==> config.mk <==
export PLATFORM = ihp-sg13g2
export DESIGN_NAME = psg_write_sched_flat
export DESIGN_NICKNAME = d
export VERILOG_FILES = /design/src/rtl/psg_pkg.sv /design/src/rtl/psg_write_sched_if.sv /design/src/rtl/psg_rr_arb.sv /design/src/rtl/psg_write_sched.sv /design/src/flat_wrapper.sv
export SDC_FILE = /design/constraint.sdc
export NUM_CORES = 1
export LEC_CHECK = 0
export BUFFER_PORTS_ARGS = -buffer_cell sg13g2_buf_2
export CORE_MARGIN = 20
export CORE_UTILIZATION = 49
export CTS_BUF_LIST = sg13g2_buf_2 sg13g2_buf_4 sg13g2_buf_8
export CTS_CLUSTER_SIZE = 7
export DETAILED_ROUTE_END_ITERATION = 7
export HOLD_SLACK_MARGIN = 0.12
export PLACE_DENSITY = 0.84
export SLEW_MARGIN = 20
export SYNTH_ARGS = -nofsm -noshare
export SYNTH_HDL_FRONTEND = slang
export SYNTH_SLANG_ARGS = --single-unit
==> constraint.sdc <==
create_clock -name CLK -period 1.1 [get_ports CLK]
set_input_delay 0.11 -clock CLK [delete_from_list [all_inputs] [get_ports CLK]]
set_output_delay 0.11 -clock CLK [all_outputs]
set_load 0.1 [all_outputs]
==> src/rtl/psg_pkg.sv <==
// Shared types and command-byte field positions for the PSG write scheduler.
package psg_pkg;

  typedef enum logic [1:0] {
    IDLE    = 2'd0,
    SETUP   = 2'd1,
    STROBE  = 2'd2,
    RECOVER = 2'd3
  } state_t;

  localparam int LATCH_BIT = 7;
  localparam int TYPE_BIT  = 4;
  localparam int CH_MSB    = 6;
  localparam int CH_LSB    = 5;
  localparam logic [1:0] NOISE_CH = 2'd3;

  // A tone-frequency latch byte is followed by a data byte that must stay paired with it.
  function automatic logic is_tone_latch(input logic [7:0] b);
    return b[LATCH_BIT] && !b[TYPE_BIT] && (b[CH_MSB:CH_LSB] != NOISE_CH);
  endfunction

endpackage

==> src/rtl/psg_write_sched_if.sv <==
// Requester handshakes and PSG bus pins shared by the scheduler and its environment.
// Handshake: a byte transfers on a rising clock edge where reqN_valid and reqN_ready are both high;
// reqN_ready is only ever high while the scheduler is IDLE, and data need only be stable in that cycle.
interface psg_write_sched_if;
  logic       req0_valid;
  logic [7:0] req0_data;
  logic       req0_ready;
  logic       req1_valid;
  logic [7:0] req1_data;
  logic       req1_ready;
  logic [7:0] psg_D;
  logic       psg_nCE;
  logic       psg_nWE;
  logic       psg_READY;
  logic       busy;
  logic       grant_id;
  logic       err_timeout;

  modport master (
    output req0_valid, req0_data, req1_valid, req1_data, psg_READY,
    input  req0_ready, req1_ready, psg_D, psg_nCE, psg_nWE, busy, grant_id, err_timeout
  );

  modport slave (
    input  req0_valid, req0_data, req1_valid, req1_data, psg_READY,
    output req0_ready, req1_ready, psg_D, psg_nCE, psg_nWE, busy, grant_id, err_timeout
  );
endinterface

==> src/rtl/psg_rr_arb.sv <==
// Round-robin arbiter between two PSG requesters with a tone-pair lock that keeps
// a latch byte and its following data byte from the same requester back to back.
module psg_rr_arb
  import psg_pkg::*;
(
  input  logic       clk,
  input  logic       rst_n,
  input  logic       accept_en,
  input  logic       clear_lock,
  input  logic       valid0,
  input  logic       valid1,
  input  logic [7:0] data0,
  input  logic [7:0] data1,
  output logic       grant_valid,
  output logic       grant_id,
  output logic [7:0] grant_data
);

  logic last_grant;
  logic lock_active;
  logic lock_owner;

  // While locked the other requester is ignored, even if the owner is not valid.
  always_comb begin
    grant_valid = 1'b0;
    grant_id    = 1'b0;
    if (lock_active) begin
      grant_id    = lock_owner;
      grant_valid = lock_owner ? valid1 : valid0;
    end else if (valid0 && valid1) begin
      grant_id    = ~last_grant;
      grant_valid = 1'b1;
    end else if (valid0) begin
      grant_valid = 1'b1;
    end else if (valid1) begin
      grant_id    = 1'b1;
      grant_valid = 1'b1;
    end
  end

  assign grant_data = grant_id ? data1 : data0;

  always_ff @(posedge clk or negedge rst_n) begin
    if (!rst_n) begin
      last_grant  <= 1'b1;
      lock_active <= 1'b0;
      lock_owner  <= 1'b0;
    end else if (clear_lock) begin
      lock_active <= 1'b0;
    end else if (accept_en && grant_valid) begin
      last_grant <= grant_id;
      if (lock_active) begin
        lock_active <= 1'b0;
      end else if (is_tone_latch(grant_data)) begin
        lock_active <= 1'b1;
        lock_owner  <= grant_id;
      end
    end
  end

endmodule

==> src/rtl/psg_write_sched.sv <==
// Two-requester write scheduler driving a PSG bus with setup/strobe/recover timing.
// Optional READY watchdog enabled by defining PSG_SCHED_TIMEOUT_EN.
module psg_write_sched
  import psg_pkg::*;
#(
  parameter int SETUP_CYC   = 1,
  parameter int HOLD_CYC    = 1,
  parameter int TIMEOUT_CYC = 64
) (
  input  logic              CLK,
  input  logic              nRST,
  psg_write_sched_if.slave  bus,
  output state_t            dbg_state
);

  localparam int CW = $clog2(((TIMEOUT_CYC > 16) ? TIMEOUT_CYC : 16) + 1);

  state_t         state;
  logic [CW-1:0]  cnt;
  logic [7:0]     d_q;
  logic           nce_q;
  logic           nwe_q;
  logic           gid_q;
  logic           grant_valid;
  logic           grant_id;
  logic [7:0]     grant_data;
  logic           accept;
  logic           strobe_done;
  logic           recover_done;
  logic           abort;

  psg_rr_arb u_arb (
    .clk         (CLK),
    .rst_n       (nRST),
    .accept_en   (state == IDLE),
    .clear_lock  (abort),
    .valid0      (bus.req0_valid),
    .valid1      (bus.req1_valid),
    .data0       (bus.req0_data),
    .data1       (bus.req1_data),
    .grant_valid (grant_valid),
    .grant_id    (grant_id),
    .grant_data  (grant_data)
  );

  // Gated by nRST so no ready can be seen while reset is held.
  assign accept         = (state == IDLE) && grant_valid && nRST;
  assign bus.req0_ready = accept && !grant_id;
  assign bus.req1_ready = accept && grant_id;

  assign strobe_done  = (state == STROBE) && !bus.psg_READY;
  assign recover_done = (state == RECOVER) && bus.psg_READY && (cnt >= CW'(HOLD_CYC - 1));

  always_ff @(posedge CLK or negedge nRST) begin
    if (!nRST) begin
      state <= IDLE;
      cnt   <= '0;
      d_q   <= 8'h00;
      nce_q <= 1'b1;
      nwe_q <= 1'b1;
      gid_q <= 1'b0;
    end else begin
      case (state)
        IDLE: begin
          if (accept) begin
            d_q   <= grant_data;
            gid_q <= grant_id;
            nce_q <= 1'b0;
            cnt   <= '0;
            state <= SETUP;
          end
        end
        SETUP: begin
          if (cnt == CW'(SETUP_CYC - 1)) begin
            nwe_q <= 1'b0;
            cnt   <= '0;
            state <= STROBE;
          end else begin
            cnt <= cnt + 1'b1;
          end
        end
        STROBE: begin
          if (strobe_done) begin
            nce_q <= 1'b1;
            nwe_q <= 1'b1;
            cnt   <= '0;
            state <= RECOVER;
          end
        end
        RECOVER: begin
          if (recover_done) begin
            state <= IDLE;
          end else if (cnt != '1) begin
            cnt <= cnt + 1'b1;
          end
        end
        default: state <= IDLE;
      endcase
      if (abort) begin
        nce_q <= 1'b1;
        nwe_q <= 1'b1;
        state <= IDLE;
      end
    end
  end

`ifdef PSG_SCHED_TIMEOUT_EN
  logic [CW-1:0] wd;
  logic          err_q;

  // Watchdog spans STROBE and RECOVER together; a normal exit on the limit cycle wins.
  assign abort = ((state == STROBE) || (state == RECOVER)) &&
                 (wd >= CW'(TIMEOUT_CYC - 1)) && !strobe_done && !recover_done;

  always_ff @(posedge CLK or negedge nRST) begin
    if (!nRST) begin
      wd    <= '0;
      err_q <= 1'b0;
    end else begin
      err_q <= abort;
      if (state == SETUP) begin
        wd <= '0;
      end else if ((state == STROBE) || (state == RECOVER)) begin
        wd <= wd + 1'b1;
      end
    end
  end

  assign bus.err_timeout = err_q;
`else
  assign abort           = 1'b0;
  assign bus.err_timeout = 1'b0;
`endif

  assign bus.psg_D    = d_q;
  assign bus.psg_nCE  = nce_q;
  assign bus.psg_nWE  = nwe_q;
  assign bus.grant_id = gid_q;
  assign bus.busy     = (state != IDLE);
  assign dbg_state    = state;

endmodule

==> src/flat_wrapper.sv <==
// flat-port wrapper written by rule: the top's interface ports become plain ports
module psg_write_sched_flat import psg_pkg::*;
#(
  parameter int SETUP_CYC   = 1,
  parameter int HOLD_CYC    = 1,
  parameter int TIMEOUT_CYC = 64
)
  (CLK, nRST, dbg_state, bus_req0_valid, bus_req0_data, bus_req1_valid, bus_req1_data, bus_psg_READY, bus_req0_ready, bus_req1_ready, bus_psg_D, bus_psg_nCE, bus_psg_nWE, bus_busy, bus_grant_id, bus_err_timeout);
  psg_write_sched_if bus_i ();
  input  logic CLK;
  input  logic nRST;
  output state_t dbg_state;
  input wire logic [$bits(bus_i.req0_valid)-1:0] bus_req0_valid;
  input wire logic [$bits(bus_i.req0_data)-1:0] bus_req0_data;
  input wire logic [$bits(bus_i.req1_valid)-1:0] bus_req1_valid;
  input wire logic [$bits(bus_i.req1_data)-1:0] bus_req1_data;
  input wire logic [$bits(bus_i.psg_READY)-1:0] bus_psg_READY;
  output wire logic [$bits(bus_i.req0_ready)-1:0] bus_req0_ready;
  output wire logic [$bits(bus_i.req1_ready)-1:0] bus_req1_ready;
  output wire logic [$bits(bus_i.psg_D)-1:0] bus_psg_D;
  output wire logic [$bits(bus_i.psg_nCE)-1:0] bus_psg_nCE;
  output wire logic [$bits(bus_i.psg_nWE)-1:0] bus_psg_nWE;
  output wire logic [$bits(bus_i.busy)-1:0] bus_busy;
  output wire logic [$bits(bus_i.grant_id)-1:0] bus_grant_id;
  output wire logic [$bits(bus_i.err_timeout)-1:0] bus_err_timeout;
  assign bus_i.req0_valid = bus_req0_valid;
  assign bus_i.req0_data = bus_req0_data;
  assign bus_i.req1_valid = bus_req1_valid;
  assign bus_i.req1_data = bus_req1_data;
  assign bus_i.psg_READY = bus_psg_READY;
  assign bus_req0_ready = bus_i.req0_ready;
  assign bus_req1_ready = bus_i.req1_ready;
  assign bus_psg_D = bus_i.psg_D;
  assign bus_psg_nCE = bus_i.psg_nCE;
  assign bus_psg_nWE = bus_i.psg_nWE;
  assign bus_busy = bus_i.busy;
  assign bus_grant_id = bus_i.grant_id;
  assign bus_err_timeout = bus_i.err_timeout;
  psg_write_sched #(.SETUP_CYC(SETUP_CYC), .HOLD_CYC(HOLD_CYC), .TIMEOUT_CYC(TIMEOUT_CYC)) u_core (.CLK(CLK), .nRST(nRST), .bus(bus_i), .dbg_state(dbg_state));
endmodule
==> ihp-sg13g2_excerpts/config.mk <==
# Some lines of ihp-sg13g2/config.mk
# The design's config.mk overrides what is set with ?=.
export DONT_USE_CELLS += \
sg13g2_lgcp_1 \
sg13g2_sighold \
sg13g2_slgcp_1 \
sg13g2_dfrbp_2
export IO_PLACER_V ?= Metal2
export IO_PLACER_H ?= Metal3
export CORE_MARGIN ?= 17.5
export PLACE_DENSITY ?= 0.65
export MIN_ROUTING_LAYER    ?= Metal2
export MAX_ROUTING_LAYER    ?= Metal5
==> ihp-sg13g2_excerpts/tech.lef <==
# Some lines of ihp-sg13g2/lef/sg13g2_tech.lef
LAYER Metal1
  TYPE ROUTING ;
  DIRECTION HORIZONTAL ;
  PITCH 0.42 ;
  WIDTH 0.16 ;
END Metal1
LAYER Metal2
  TYPE ROUTING ;
  DIRECTION VERTICAL ;
  PITCH 0.48 ;
  WIDTH 0.20 ;
END Metal2
LAYER Metal3
  TYPE ROUTING ;
  DIRECTION HORIZONTAL ;
  PITCH 0.42 ;
  WIDTH 0.20 ;
END Metal3
LAYER Metal4
  TYPE ROUTING ;
  DIRECTION VERTICAL ;
  PITCH 0.48 ;
  WIDTH 0.20 ;
END Metal4
LAYER Metal5
  TYPE ROUTING ;
  DIRECTION HORIZONTAL ;
  PITCH 0.42 ;
  WIDTH 0.20 ;
END Metal5
# Some lines of ihp-sg13g2/lef/sg13g2_stdcell.lef
SITE CoreSite
  CLASS CORE ;
  SIZE 0.48 BY 3.78 ;
END CoreSite
==> ihp-sg13g2_excerpts/setRC.tcl <==
# Some lines of ihp-sg13g2/setRC.tcl
# Resistance in kohm and capacitance in pF, per um of wire. Final timing uses extracted values instead.
set_layer_rc -layer Metal2 -resistance 2.53519E-03 -capacitance 1.69121E-04
set_layer_rc -layer Metal3 -resistance 1.54329E-03 -capacitance 1.82832E-04
set_layer_rc -layer Metal4 -resistance 6.31424E-04 -capacitance 1.66454E-04
set_layer_rc -layer Metal5 -resistance 6.84051E-04 -capacitance 8.57431E-05
set_wire_rc -signal -resistance 2.07259E-03 -capacitance 1.73072E-04
set_wire_rc -clock -resistance 2.48603E-03 -capacitance 1.44812E-04
==> ihp-sg13g2_excerpts/cells.lib <==
/* Parts of the Liberty data used for synthesis and timing (excerpt, values as in the source).
   Cells: for some kinds of gate, the type with the most total area after synthesis (run 1). It also
   covers part of the worst setup path after layout (run 1). Some of that path's arcs have their
   delay table, with only the index points near the path's slews and loads. Of an arc's conditions,
   only those that set its delay on the path are kept. Other cells, attributes and tables are
   omitted. */
/* ihp-sg13g2/lib/sg13g2_stdcell_typ_1p20V_25C.lib */
library (sg13g2_stdcell_typ_1p20V_25C) {
  delay_model : table_lookup;
  capacitive_load_unit (1,pf);
  leakage_power_unit : "1pW";
  time_unit : "1ns";
  voltage_unit : "1V";
  nom_temperature : 25;
  nom_voltage : 1.2;
  operating_conditions (sg13g2_stdcell_typ_1p20V_25C) {
    process : 1;
    temperature : 25;
    voltage : 1.2;
  }
  lu_table_template (TIMING_DELAY_7x7ds1) {
    variable_1 : input_net_transition;
    variable_2 : total_output_net_capacitance;
  }
  cell (sg13g2_buf_16) {
    area : 45.36;
    pin (X) {
      direction : "output";
      function : "A";
      timing () {
        related_pin : "A";
        timing_sense : positive_unate;
        timing_type : combinational;
        cell_fall (TIMING_DELAY_7x7ds1) {
          index_1 ("0.0186, 0.0966");
          index_2 ("0.001, 0.3744");
          values ( \
            "0.0631229, 0.12956", \
            "0.100157, 0.167888" \
          );
        }
      }
    }
    pin (A) {
      direction : "input";
      capacitance : 0.0170499;
    }
  }
  cell (sg13g2_dfrbpq_1) {
    area : 48.9888;
    cell_leakage_power : 510.516;
    pin (Q) {
      direction : "output";
      function : "IQ";
    }
    pin (CLK) {
      direction : "input";
      capacitance : 0.00276968;
    }
    pin (D) {
      direction : "input";
      capacitance : 0.00141962;
    }
    pin (RESET_B) {
      direction : "input";
      capacitance : 0.00508666;
    }
    ff (IQ,IQN) {
      clear : "RESET_B'";
      clocked_on : "CLK";
      next_state : "D";
    }
  }
  cell (sg13g2_inv_1) {
    area : 5.4432;
    cell_leakage_power : 63.0032;
    pin (Y) {
      direction : "output";
      function : "!(A)";
    }
    pin (A) {
      direction : "input";
      capacitance : 0.00286745;
    }
  }
  cell (sg13g2_mux2_1) {
    area : 18.144;
    cell_leakage_power : 246.339;
    pin (X) {
      direction : "output";
      function : "(!S*A0)+(S*A1)";
    }
    pin (A0) {
      direction : "input";
      capacitance : 0.00278055;
    }
    pin (A1) {
      direction : "input";
      capacitance : 0.00288461;
    }
    pin (S) {
      direction : "input";
      capacitance : 0.00505031;
    }
  }
  cell (sg13g2_mux2_2) {
    area : 19.9584;
    pin (X) {
      direction : "output";
      function : "(!S*A0)+(S*A1)";
      timing () {
        related_pin : "S";
        timing_sense : negative_unate;
        timing_type : combinational;
        when : "(A0 * !A1)";
        cell_fall (TIMING_DELAY_7x7ds1) {
          index_1 ("0.0186, 0.0966");
          index_2 ("0.001, 0.0468");
          values ( \
            "0.15996, 0.238554", \
            "0.193317, 0.272163" \
          );
        }
      }
    }
    pin (A0) {
      direction : "input";
      capacitance : 0.00277208;
    }
    pin (A1) {
      direction : "input";
      capacitance : 0.00287527;
    }
    pin (S) {
      direction : "input";
      capacitance : 0.00504218;
    }
  }
  cell (sg13g2_nor2_1) {
    area : 7.2576;
    cell_leakage_power : 82.9235;
    pin (Y) {
      direction : "output";
      function : "!(A+B)";
    }
    pin (A) {
      direction : "input";
      capacitance : 0.00304068;
    }
    pin (B) {
      direction : "input";
      capacitance : 0.00291906;
    }
  }
  cell (sg13g2_nor2_2) {
    area : 10.8864;
    pin (Y) {
      direction : "output";
      function : "!(A+B)";
      timing () {
        related_pin : "B";
        timing_sense : negative_unate;
        timing_type : combinational;
        cell_fall (TIMING_DELAY_7x7ds1) {
          index_1 ("0.0186, 0.0966");
          index_2 ("0.001, 0.0234, 0.039");
          values ( \
            "0.0197571, 0.0476104, 0.0650549", \
            "0.0386333, 0.0870498, 0.10944" \
          );
        }
      }
    }
    pin (A) {
      direction : "input";
      capacitance : 0.00580332;
    }
    pin (B) {
      direction : "input";
      capacitance : 0.00560432;
    }
  }
  cell (sg13g2_o21ai_1) {
    area : 9.072;
    cell_leakage_power : 126.64;
    pin (Y) {
      direction : "output";
      function : "!((A1+A2)*B1)";
      timing () {
        related_pin : "A2";
        timing_sense : negative_unate;
        timing_type : combinational;
        cell_rise (TIMING_DELAY_7x7ds1) {
          index_1 ("0.0186, 0.0966");
          index_2 ("0.001, 0.0234, 0.039");
          values ( \
            "0.0584838, 0.216364, 0.323736", \
            "0.0878974, 0.251992, 0.359716" \
          );
        }
      }
    }
    pin (A1) {
      direction : "input";
      capacitance : 0.00337155;
    }
    pin (A2) {
      direction : "input";
      capacitance : 0.0033406;
    }
    pin (B1) {
      direction : "input";
      capacitance : 0.00320963;
    }
  }
}
* Cells and area after synthesis (run 1), for the excerpt's cell types *
cells by type
  cell type                      count  area of all instances (sq um)
  dfrbpq_1                       23     1126.7
  mux2_1                         16     290.3
  o21ai_1                        15     136.1
  mux2_2                         4      79.8
  inv_1                          14     76.2
  nor2_1                         10     72.6
  nor2_2                         2      21.8
  types not in the excerpt (22)  54     580.4
  total                          138    2383.9

* Slew, load and delay along the final worst setup path (run 1) *
With extracted wires. A load is pins plus wire; the timer also models wire resistance, so a delay can differ from the table's value at that load.

start of the path
  path type = reg-to-output
  launch clock arrival = 0.1966 ns

arcs
  cell type  arc       transitions   input wire delay (ns)  input transition (ns)  load capacitance (pF)  cell delay (ns)  arrival at the output (ns)
  dfrbpq_2   CLK to Q  rise to rise  0.0000                 0.0673                 0.0102                 0.2052           0.4018
  mux2_2     S to X    rise to fall  0.0001                 0.0350                 0.0079                 0.1788           0.5807
  o21ai_1    A2 to Y   fall to rise  0.0001                 0.0434                 0.0099                 0.1311           0.7119
  buf_4      A to X    rise to rise  0.0001                 0.1301                 0.0118                 0.1344           0.8464
  nor2_2     B to Y    rise to fall  0.0002                 0.0339                 0.0193                 0.0493           0.8958
  buf_16     A to X    fall to fall  0.0003                 0.0601                 0.1055                 0.1004           0.9965

at the end point
  data arrival time = 0.9989 ns
  data required time = 0.9900 ns
  slack = -0.0089 ns

==> impl_metrics.csv, run 1 <==
group,metric,value,unit
finish,post-route-util,0.687,
clocking,ctsLongestPathBuffers,2,
placed_design,dp_hpwl,3.93,mm
run_status,failed_checks,"negative setup slack",
logic_synthesis,cell_area_after_synthesis,0.00238,mm^2
finish,instances_no_fill,203,
worst_setup_path,arrival,1000,ps
logic_synthesis,synthFlopType,"sg13g2_dfrbpq_1",
timing,fin_worst_hold_slack,146,ps
timing,final_period_minus_worst_setup_slack,1110,ps
logic_synthesis,ys_top_cells_by_area,"sg13g2_dfrbpq_1, sg13g2_mux2_1, sg13g2_o21ai_1, sg13g2_mux2_2, sg13g2_inv_1",
routing,drt_wl_total,5.02,mm
routing,detailroute.via_count,1218,
finish,fraction_of_layout_instances_using_a_drive_strength_above_1,0.355,
floorplanning,taps,0,
clocking,clk-insertion-delay-late,210,ps
finish,antenna_cells_inserted,0,
timing,post-route-worst-setup-slack,-8.90,ps
logic_synthesis,synth_common_cells,"sg13g2_dfrbpq_1, sg13g2_mux2_1, sg13g2_o21ai_1",
grt,global_route.overflow_total,0,
grt,grt_first_pass_wirelength,7.88,mm
flow_run,maxCapViolations,0,
worst_setup_path,critical_path.endpoint_type,"output port",
placed_design,place.gp.congestion,0.535,
worst_setup_path,worst_ep_required_time,990,ps
floorplanning,design.portCount,38,
grt,grt_use_total,0.0584,
finish,layout_area_growth_over_synthesis,28.0,%
worst_hold_path,timing.hold.worst.class,"in2reg",
floorplanning,area_of_the_placeable_core,0.00444,mm^2
timing,finClkSkew,15.0,ps
floorplanning,die_area,0.0120,mm^2
clocking,htreeDepth,2,
clocking,clock-sinks,23,
routing,drt_first_iter_violations,65,
timing,setup_viol,2,
power_and_ir_drop,cellLeakagePower,114,nW
logic_synthesis,synth.net_count,159,
grt,grt_antenna_before_repair,0,
timing,finalCritPeriodShare,1.01,
timing,post_route_setup_tns,-15.2,ps
clocking,cts.reportedPaths.clkPinSlew,70,ps
finish,number_of_nets_at_the_end_of_the_flow,223,
logic_synthesis,yosys_warnings,1,
timing,relative_max_transition_margin,0.911,
logic_synthesis,synth_cell_types,29,
timing,max_slew.worst_pin.slew,224,ps
grt,via_count_of_the_first_global_routing_pass,1267,
logic_synthesis,share_of_yosys_cell_area_claimed_by_the_top_area_cell_type,0.473,
worst_setup_path,critical_path_peak_fanout,2,
timing,final_hold_viol_count,0,
logic_synthesis,ys_seq_elements,23,
placed_design,dpl_worst_slack,27.2,ps
placed_design,place_inst,179,
timing,drv_slew,0,
timing,max_freq,902,MHz
routing,route.detailed.drc,0,
floorplanning,chipWidth,110,um
logic_synthesis,postSynthAreaPerCell,17.3,um^2
clocking,clk_root_buffer_cell,"sg13g2_buf_2",
logic_synthesis,synthesized_netlist_cell_count,138,
routing,routed_vias_inst,6.00,
clocking,tritoncts,"built",
floorplanning,row_count,17,
floorplanning,start_util,0.537,
run_status,outcome,"complete, but fails checks",
worst_setup_path,timing.critical_path.from_type,"flop",
logic_synthesis,synthMostInstantiatedCell,"sg13g2_dfrbpq_1",
logic_synthesis,seq_area_frac_synth,0.473,
grt,largest_net_degree_at_the_start_of_global_routing,9,
routing,detail_route.first_pass.iterations,4,
power_and_ir_drop,p_per_area,1380,mW/mm^2
logic_synthesis,leading_area_contributor_after_synthesis,"sg13g2_dfrbpq_1",
placed_design,io_buf_count,36,
power_and_ir_drop,ir_worst_vdd,10.5,mV
routing,ant_nets,0,
timing,unrepaired_setup_endpoints_after_global_routing,"yes",
routing,route.detailed.wl_per_inst,24.7,um
timing,drv_fanout,0,
clocking,cts_made_buffers,5,
worst_setup_path,criticalPathCategory,"reg2out",
floorplanning,chipHeight,110,um
metrics by stage:
stage          total power (W)  instance area (um^2)
2_1_floorplan          0.00335                  2400
3_3_place_gp           0.00373                  2810
3_5_place_dp           0.00378                  2810
4_1_cts                0.00416                  2980
5_1_grt                0.00438                  3050
6_report               0.00422                  3050
per-layer routing:
layer | wire [um] | track usage | part of all wire | up-vias
Metal4 | 111 | 0 | 0.022 | 0
Metal5 | 0 | 0 | 0 | -
Metal1 | - | - | - | 629
Metal2 | 2650 | 0.146 | 0.53 | 552
Metal3 | 2270 | 0.0939 | 0.45 | 37
worst max-delay path, cell delays in order (launching register included):
cell             delay, ps
sg13g2_dfrbpq_2        210
sg13g2_mux2_2          180
sg13g2_o21ai_1         130
sg13g2_buf_4           130
sg13g2_nor2_2           50
sg13g2_buf_16          100
cell usage in the layout (no fill, tap or decap), types with 5 or more instances in the layout:
cell / count
sg13g2_nand2b_1: 5
sg13g2_buf_1: 17
sg13g2_nor2_1: 8
sg13g2_inv_1: 13
sg13g2_o21ai_1: 15
sg13g2_a22oi_1: 6
sg13g2_buf_2: 45
sg13g2_nand3_1: 5
sg13g2_dfrbpq_1: 18
sg13g2_mux2_1: 16
sg13g2_a21oi_1: 7
sg13g2_dfrbpq_2: 5
cells by family (layout without fill, tap and decap cells):
logic type / after synthesis / count (layout) / share of synthesized area
other cells: 1 / 1 / 0.00304
buf+inv: 19 / 84 / 0.0632
simple gates: 44 / 44 / 0.179
flops: 23 / 23 / 0.473
compound gates: 31 / 31 / 0.127
mux: 20 / 20 / 0.155
power by group:
| part | internal (W) | switching, W | total [W] |
|---|---|---|---|
| Sequential | 0.00157 | 0.000142 | 0.00171 |
| Combinational | 0.000720 | 0.00148 | 0.00220 |
| Clock | 0.000128 | 0.000181 | 0.000309 |
| Total | 0.00242 | 0.00180 | 0.00422 |
final cells by class:
type	count	area, um^2
clock buffers	7	63.5
fillers	190	1390
clock inverters	1	5.44
flip-flops and latches	23	1140
repair buffers	61	619
inverters	15	98.0
multi-input cells	95	1120
tie cells	1	7.26
path summary, 6_finish.rpt:
| kind | start | to | slack [ps] | cells past startpoint |
|---|---|---|---|---|
| max in group asynchronous | nRST | u_core.cnt[2] | 590 | 2 |
| setup / recovery | u_core.u_arb.lock_owner | bus_req0_ready | -9 | 5 |
| min in group asynchronous | nRST | u_core.cnt[0] | 300 | 2 |
| hold reg to reg | u_core.bus.psg_nWE | u_core.bus.psg_nWE | 310 | 2 |
| hold / removal | bus_req0_valid | u_core.u_arb.last_grant | 150 | 3 |
| setup reg to reg | u_core.u_arb.lock_active | u_core.bus.psg_D[0] | 30 | 6 |
registers in the layout, summed over array words and instances, names as in the netlist:
| register | flops |
|---|---|
| u_core.bus.grant_id | 1 |
| u_core.bus.psg_D | 8 |
| u_core.bus.psg_nCE | 1 |
| u_core.bus.psg_nWE | 1 |
| u_core.cnt | 7 |
| u_core.dbg_state | 2 |
| u_core.u_arb.last_grant | 1 |
| u_core.u_arb.lock_active | 1 |
| u_core.u_arb.lock_owner | 1 |
repair_timing:
| action | CTS | global route |
|---|---|---|
| hold buffers | 1 | 0 |
| setup buffers | 9 | 6 |
| endpoints found under the hold margin | 1 | 0 |
| gates resized for setup | 6 | 8 |
| gates cloned | 0 | 0 |
| pin swaps | 5 | 6 |
| setup endpoints to repair | 2 | 18 |
No activity file was read; power rests on OpenSTA's default activity.
==> inputs of run 2 (changes only) <==
- SETUP_SLACK_MARGIN: not set -> 0.05
==> impl_metrics.csv, run 2 (synthesis results as in run 1) <==
group,metric,value,unit
worst_setup_path,critical_path_peak_fanout,6,
clocking,tritoncts,"built",
grt,grt_use_total,0.0620,
routing,drt_wl_total,5.71,mm
placed_design,dp_hpwl,4.02,mm
floorplanning,chipWidth,110,um
finish,antenna_cells_inserted,0,
worst_setup_path,critPathMaxStageDelay,230,ps
floorplanning,die_area,0.0120,mm^2
worst_setup_path,timing.critical_path.from_type,"flop",
timing,finalCritPeriodShare,1.06,
timing,final_period_minus_worst_setup_slack,1170,ps
timing,final_hold_viol_count,0,
routing,routed_vias_inst,6.53,
routing,detailroute.via_count,1325,
timing,max_slew.worst_pin.slew,231,ps
flow_run,maxCapViolations,0,
timing,max_freq,857,MHz
finish,largest_register_ff_count,8,
finish,num-fill-cells,203,
clocking,cts.reportedPaths.clkPinSlew,60,ps
floorplanning,design.portCount,38,
worst_hold_path,timing.hold.worst.class,"in2reg",
clocking,clk_root_buffer_cell,"sg13g2_buf_2",
clocking,cts_made_buffers,5,
floorplanning,start_util,0.537,
finish,layout_common_cells,"sg13g2_buf_2, sg13g2_mux2_1",
power_and_ir_drop,p_per_area,1410,mW/mm^2
finish,layout.cells.most_common,"sg13g2_buf_2",
timing,drv_fanout,0,
worst_setup_path,crit_path_frequent_cell,"sg13g2_nor2_2",
worst_setup_path,worst_ep_required_time,990,ps
finish,multi_input_area,0.00111,mm^2
grt,grt_first_pass_wirelength,8.29,mm
floorplanning,chipHeight,110,um
finish,layout_area_growth_over_synthesis,28.5,%
worst_setup_path,arrival,1060,ps
timing,setup_viol,4,
grt,largest_net_degree_at_the_start_of_global_routing,9,
routing,detail_route.first_pass.iterations,4,
finish,fraction_of_layout_instances_using_a_drive_strength_above_1,0.360,
finish,number_of_nets_at_the_end_of_the_flow,225,
worst_setup_path,wp_buf_inv,3,
finish,ff_latch_area,0.00114,mm^2
clocking,htreeDepth,2,
routing,ant_nets,0,
grt,via_count_of_the_first_global_routing_pass,1291,
floorplanning,row_count,17,
worst_setup_path,crit_path_cell_trace,"nor2_2, inv_8, nor2_2, o21ai_1, buf_4, nor2_2, buf_16",
timing,drv_slew,0,
clocking,clk-insertion-delay-late,210,ps
placed_design,place.gp.congestion,0.531,
routing,route.detailed.wl_per_inst,28.1,um
run_status,failed_checks,"negative setup slack",
grt,global_route.overflow_total,0,
worst_setup_path,critical_path.endpoint_type,"output port",
timing,finClkSkew,20.1,ps
timing,post-route-worst-setup-slack,-66.8,ps
clocking,ctsLongestPathBuffers,2,
worst_setup_path,critical-path-top-delay-family,"simple AND/OR/NAND/NOR gates",
worst_setup_path,criticalPathCategory,"reg2out",
run_status,outcome,"complete, but fails checks",
floorplanning,area_of_the_placeable_core,0.00444,mm^2
timing,fin_worst_hold_slack,137,ps
routing,drt_first_iter_violations,126,
power_and_ir_drop,cellLeakagePower,110,nW
floorplanning,taps,0,
power_and_ir_drop,ir_worst_vdd,8.77,mV
clocking,clock-sinks,23,
routing,route.detailed.drc,0,
timing,relative_max_transition_margin,0.908,
worst_setup_path,cpMaxStageDelayCell,"sg13g2_dfrbpq_2",
power_and_ir_drop,finalPower,0.00431,W
placed_design,io_buf_count,36,
timing,unrepaired_setup_endpoints_after_global_routing,"yes",
grt,grt_antenna_before_repair,0,
## run 2: changes by cell type in the layout (fill, tap and decap cells not counted)
cell	change
sg13g2_nor4_1	+1
sg13g2_nand2_2	-1
sg13g2_inv_2	-2
sg13g2_nand2_1	+1
sg13g2_buf_1	-2
sg13g2_buf_4	+1
sg13g2_nor4_2	-1
sg13g2_buf_8	+1
sg13g2_dfrbpq_1	-3
sg13g2_inv_1	+2
sg13g2_dfrbpq_2	+3
## run 2: through the flow
stage               setup WS [ps]  utilization  setup TNS, ps  area (um^2)  cells
finish                      -66.8        0.690           -163         3060    203
global route                 -139        0.690           -475         3060    203
CTS                         -50.8        0.669           -101         2970    196
detailed placement           38.8        0.635              0         2820    180
global placement             98.1        0.635              0         2820    180
floorplan                    -344            -          -1960         2400    138
## run 2: repair_timing
action	4_1_cts	5_1_grt
gates resized for setup	4	11
hold buffers	1	0
pin swaps	4	9
hold endpoints to repair	1	0
setup buffers	10	7
endpoints found under the setup margin	9	19
## run 2: where the power goes
part           internal [W]  switching [W]
clock             0.0000938       0.000174
combinational      0.000786        0.00153
sequential          0.00158       0.000153
## run 2: routing by layer
metal,wire length (um),global-route usage
Metal4,383,0
Metal5,0,0
Metal2,2980,0.162
Metal3,2350,0.0951
## run 2: cell type report
cell class / instances / share of cell area
repair buffers: 63 / 0.216
tie cells: 1 / 0.00237
flip-flops and latches: 23 / 0.373
clock buffers: 5 / 0.0148
inverters: 15 / 0.0308
multi-input cells: 95 / 0.362
clock inverters: 1 / 0.00178
## run 2: worst paths after layout
| kind | from | to | slack (ps) | cells after the start |
|---|---|---|---|---|
| worst max-delay path | u_core.dbg_state[0] | bus_req1_ready | -70 | 7 |
| worst min-delay path | bus_req0_valid | u_core.u_arb.last_grant | 140 | 3 |
| worst max register to register | u_core.u_arb.lock_owner | u_core.bus.psg_D[7] | -30 | 6 |
| worst min register to register | u_core.bus.psg_nWE | u_core.bus.psg_nWE | 320 | 2 |
| max in group asynchronous | nRST | u_core.cnt[2] | 440 | 3 |
| min in group asynchronous | nRST | u_core.u_arb.lock_owner | 340 | 2 |
## run 2: worst register-to-register path, delay by kind of cell, from the launching register on
| kind | cells | stage delay (ps) |
|---|---|---|
| flip-flops | 1 | 220 |
| AO/OA/AOI/OAI | 1 | 130 |
| buffers and inverters | 3 | 300 |
| multiplexers | 2 | 350 |
==> inputs of run 3 (changes only) <==
- ABC_AREA: not set -> 1
- CORE_MARGIN: 20 -> 25
- CORE_UTILIZATION: 49 -> 50
- PLACE_DENSITY: 0.84 -> 0.83
- clock period: 1.1 -> 1.2 ns (I/O delays scaled with it)
==> impl_metrics.csv, run 3 <==
group,metric,value,unit
grt,grt_first_pass_wirelength,8.36,mm
routing,route.detailed.wl_per_inst,23.2,um
logic_synthesis,postSynthAreaPerCell,14.1,um^2
grt,largest_net_degree_at_the_start_of_global_routing,9,
floorplanning,taps,0,
routing,drt_first_iter_violations,90,
grt,via_count_of_the_first_global_routing_pass,1344,
power_and_ir_drop,proportion_of_power_drawn_by_flip_flops_and_latches,0.419,
logic_synthesis,ys_seq_elements,23,
timing,final_hold_viol_count,0,
timing,max_slew.worst_pin.slew,222,ps
logic_synthesis,ys_top_cells_by_area,"sg13g2_dfrbpq_1, sg13g2_nand2_1, sg13g2_nand3_1, sg13g2_nor2_1, sg13g2_inv_1",
logic_synthesis,synth_cell_types,22,
worst_setup_path,wp_buf_inv,3,
routing,drt_wl_total,5.59,mm
power_and_ir_drop,ir_worst_vdd,14.2,mV
floorplanning,chipWidth,118,um
finish,fraction_of_layout_instances_using_a_drive_strength_above_1,0.295,
clocking,htreeDepth,2,
logic_synthesis,yosys_warnings,1,
finish,post-route-util,0.718,
timing,max_freq,898,MHz
worst_setup_path,criticalPathCategory,"reg2out",
logic_synthesis,share_of_yosys_cell_area_claimed_by_the_top_area_cell_type,0.491,
timing,post_route_setup_tns,0,ps
worst_setup_path,critPathMaxStageDelay,190,ps
clocking,tritoncts,"built",
run_status,outcome,"finished, final reports clean",
clocking,ctsLongestPathBuffers,2,
clocking,clk_root_buffer_cell,"sg13g2_buf_2",
power_and_ir_drop,cellInternalPower,0.00208,W
worst_setup_path,worstRegToRegCells,10,
routing,detailroute.via_count,1363,
logic_synthesis,synth_common_cells,"sg13g2_nand2_1, sg13g2_dfrbpq_1, sg13g2_inv_1",
logic_synthesis,synthFlopType,"sg13g2_dfrbpq_1",
grt,grt_use_total,0.0535,
power_and_ir_drop,share_comb_of_total_power,0.504,
worst_setup_path,rr_startpoint,"u_core.u_arb.last_grant",
routing,ant_nets,0,
power_and_ir_drop,p_clk_frac,0.077,
worst_setup_path,critical_path_peak_fanout,7,
timing,fin_worst_hold_slack,167,ps
floorplanning,area_of_the_placeable_core,0.00432,mm^2
power_and_ir_drop,p_per_area,1220,mW/mm^2
logic_synthesis,cell_area_after_synthesis,0.00229,mm^2
finish,antenna_cells_inserted,0,
worst_setup_path,critical-path-top-delay-family,"simple AND/OR/NAND/NOR gates",
power_and_ir_drop,swShare,0.448,
worst_setup_path,arrival,990,ps
floorplanning,row_count,17,
worst_setup_path,r2r_setup_slack,120,ps
power_and_ir_drop,cellLeakagePower,98.6,nW
clocking,clk-insertion-delay-late,210,ps
finish,layout.cells.most_common,"sg13g2_nand2_1",
timing,unrepaired_setup_endpoints_after_global_routing,"yes",
floorplanning,design.portCount,38,
placed_design,place_inst,205,
clocking,cts.reportedPaths.clkPinSlew,70,ps
finish,instances_no_fill,241,
worst_setup_path,crit_path_cell_trace,"inv_1, nand2_1, nand2_2, nand2_2, buf_1, nor2_2, buf_8",
timing,finalCritPeriodShare,0.928,
logic_synthesis,leading_area_contributor_after_synthesis,"sg13g2_dfrbpq_1",
routing,route.detailed.drc,0,
worst_hold_path,timing.hold.worst.class,"in2async",
logic_synthesis,synth.net_count,184,
worst_setup_path,crit_path_frequent_cell,"sg13g2_nand2_2",
timing,drv_fanout,0,
floorplanning,die_area,0.0139,mm^2
timing,finClkSkew,11.6,ps
worst_setup_path,cpMaxStageDelayCell,"sg13g2_dfrbpq_1",
finish,number_of_nets_at_the_end_of_the_flow,261,
timing,setup_viol,0,
floorplanning,start_util,0.531,
worst_setup_path,r2r-end,"u_core.u_arb.lock_owner",
floorplanning,chipHeight,118,um
power_and_ir_drop,switching_power,0.00169,W
logic_synthesis,seq_area_frac_synth,0.491,
finish,largest_register_ff_count,8,
placed_design,io_buf_count,36,
placed_design,dp_hpwl,4.05,mm
worst_setup_path,timing.critical_path.from_type,"flop",
clocking,cts_made_buffers,5,
timing,final_period_minus_worst_setup_slack,1110,ps
grt,global_route.overflow_total,0,
routing,routed_vias_inst,5.66,
placed_design,place.gp.congestion,0.567,
finish,layout_common_cells,"sg13g2_nand2_1, sg13g2_buf_2, sg13g2_buf_1",
grt,grt_antenna_before_repair,0,
clocking,clock-sinks,23,
flow_run,maxCapViolations,0,
timing,relative_max_transition_margin,0.912,
logic_synthesis,synthesized_netlist_cell_count,163,
worst_setup_path,critical_path.endpoint_type,"output port",
logic_synthesis,synthMostInstantiatedCell,"sg13g2_nand2_1",
timing,drv_slew,0,
finish,layout_area_growth_over_synthesis,35.3,%
routing,detail_route.first_pass.iterations,4,
worst_setup_path,worst_ep_required_time,1080,ps
-- run 3: cell count changes after synthesis, sizes merged, moves of 4 or more --
cell and delta:
nand2 +50, mux2 -18, nand3 +8, o21ai -7, nand2b -4, nor2 +4
-- run 3: layout make-up --
cell class                      count  area, um^2
Fill cell                         200        1220
Sequential cell                    23        1140
Multi-Input combinational cell    119        1060
Timing Repair Buffer               72         724
Inverter                           18         109
Clock buffer                        7        63.5
Tie cell                            1        7.26
Clock inverter                      1        5.44
-- run 3: repair_timing --
action / 4_1_cts / 5_1_grt
setup buffers: 4 / 16
pin swaps: 3 / 7
endpoints found under the setup margin: 2 / 19
hold buffers: 8 / 0
endpoints found under the hold margin: 4 / 0
resized for setup: 1 / 12
-- run 3: power by group through the flow --
| stage | Combinational [W] | Sequential, W | Clock [W] |
|---|---|---|---|
| 5_1_grt | 0.00203 | 0.00160 | 0.000319 |
| 4_1_cts | 0.00177 | 0.00157 | 0.000286 |
| 3_5_place_dp | 0.00173 | 0.00159 | 0 |
| 3_3_place_gp | 0.00171 | 0.00158 | 0 |
| 2_1_floorplan | 0.000762 | 0.00215 | 0 |
| 6_report | 0.00190 | 0.00158 | 0.000291 |
-- run 3: how the worst max path moves through the flow --
stage          cells past startpoint                startpoint                  end
2_1_floorplan                      7       u_core.dbg_state[1]  u_core.bus.psg_D[2]
3_3_place_gp                       6   u_core.u_arb.lock_owner       bus_req1_ready
3_5_place_dp                       6  u_core.u_arb.lock_active  u_core.bus.psg_D[5]
4_1_cts                            7  u_core.u_arb.lock_active  u_core.bus.psg_D[6]
5_1_grt                            9             u_core.cnt[3]        u_core.cnt[5]
6_report                           7   u_core.u_arb.last_grant       bus_req0_ready
-- run 3: kinds of logic (layout without fill, tap and decap cells) --
kind of cell,count (synthesis),after routing,share of synthesized area
AOI/OAI and AO/OA,19,19,0.0878
DFF,23,23,0.491
buffers and inverters,20,98,0.0522
other,1,1,0.00316
and+or+nand+nor,98,98,0.350
muxes,2,2,0.0158
-- run 3: worst reg2reg max path, delay by kind of cell (launching register included) --
family	cells	stage delay (ps)
buffers and inverters	2	150
flip-flops	1	190
AO/OA/AOI/OAI	1	120
AND/OR/NAND/NOR	7	510
-- run 3: metal layers --
metal / share of wire / GRT usage / wire, um / vias to the layer above
Metal1: - / - / - / 694
Metal2: 0.52 / 0.134 / 2920 / 621
Metal4: 0.043 / 0.00302 / 242 / 2
Metal3: 0.43 / 0.0830 / 2410 / 46
Metal5: 0.00072 / 0 / 4 / -
-- run 3: through the flow --
step | area (um^2) | total power [W] | setup slack [ps]
after floorplan | 2310 | 0.00291 | -265
after global placement | 2720 | 0.00329 | 175
after detailed placement | 2720 | 0.00332 | 117
after CTS | 2960 | 0.00363 | 51.5
after global routing | 3100 | 0.00395 | 13.5
final | 3100 | 0.00378 | 85.9
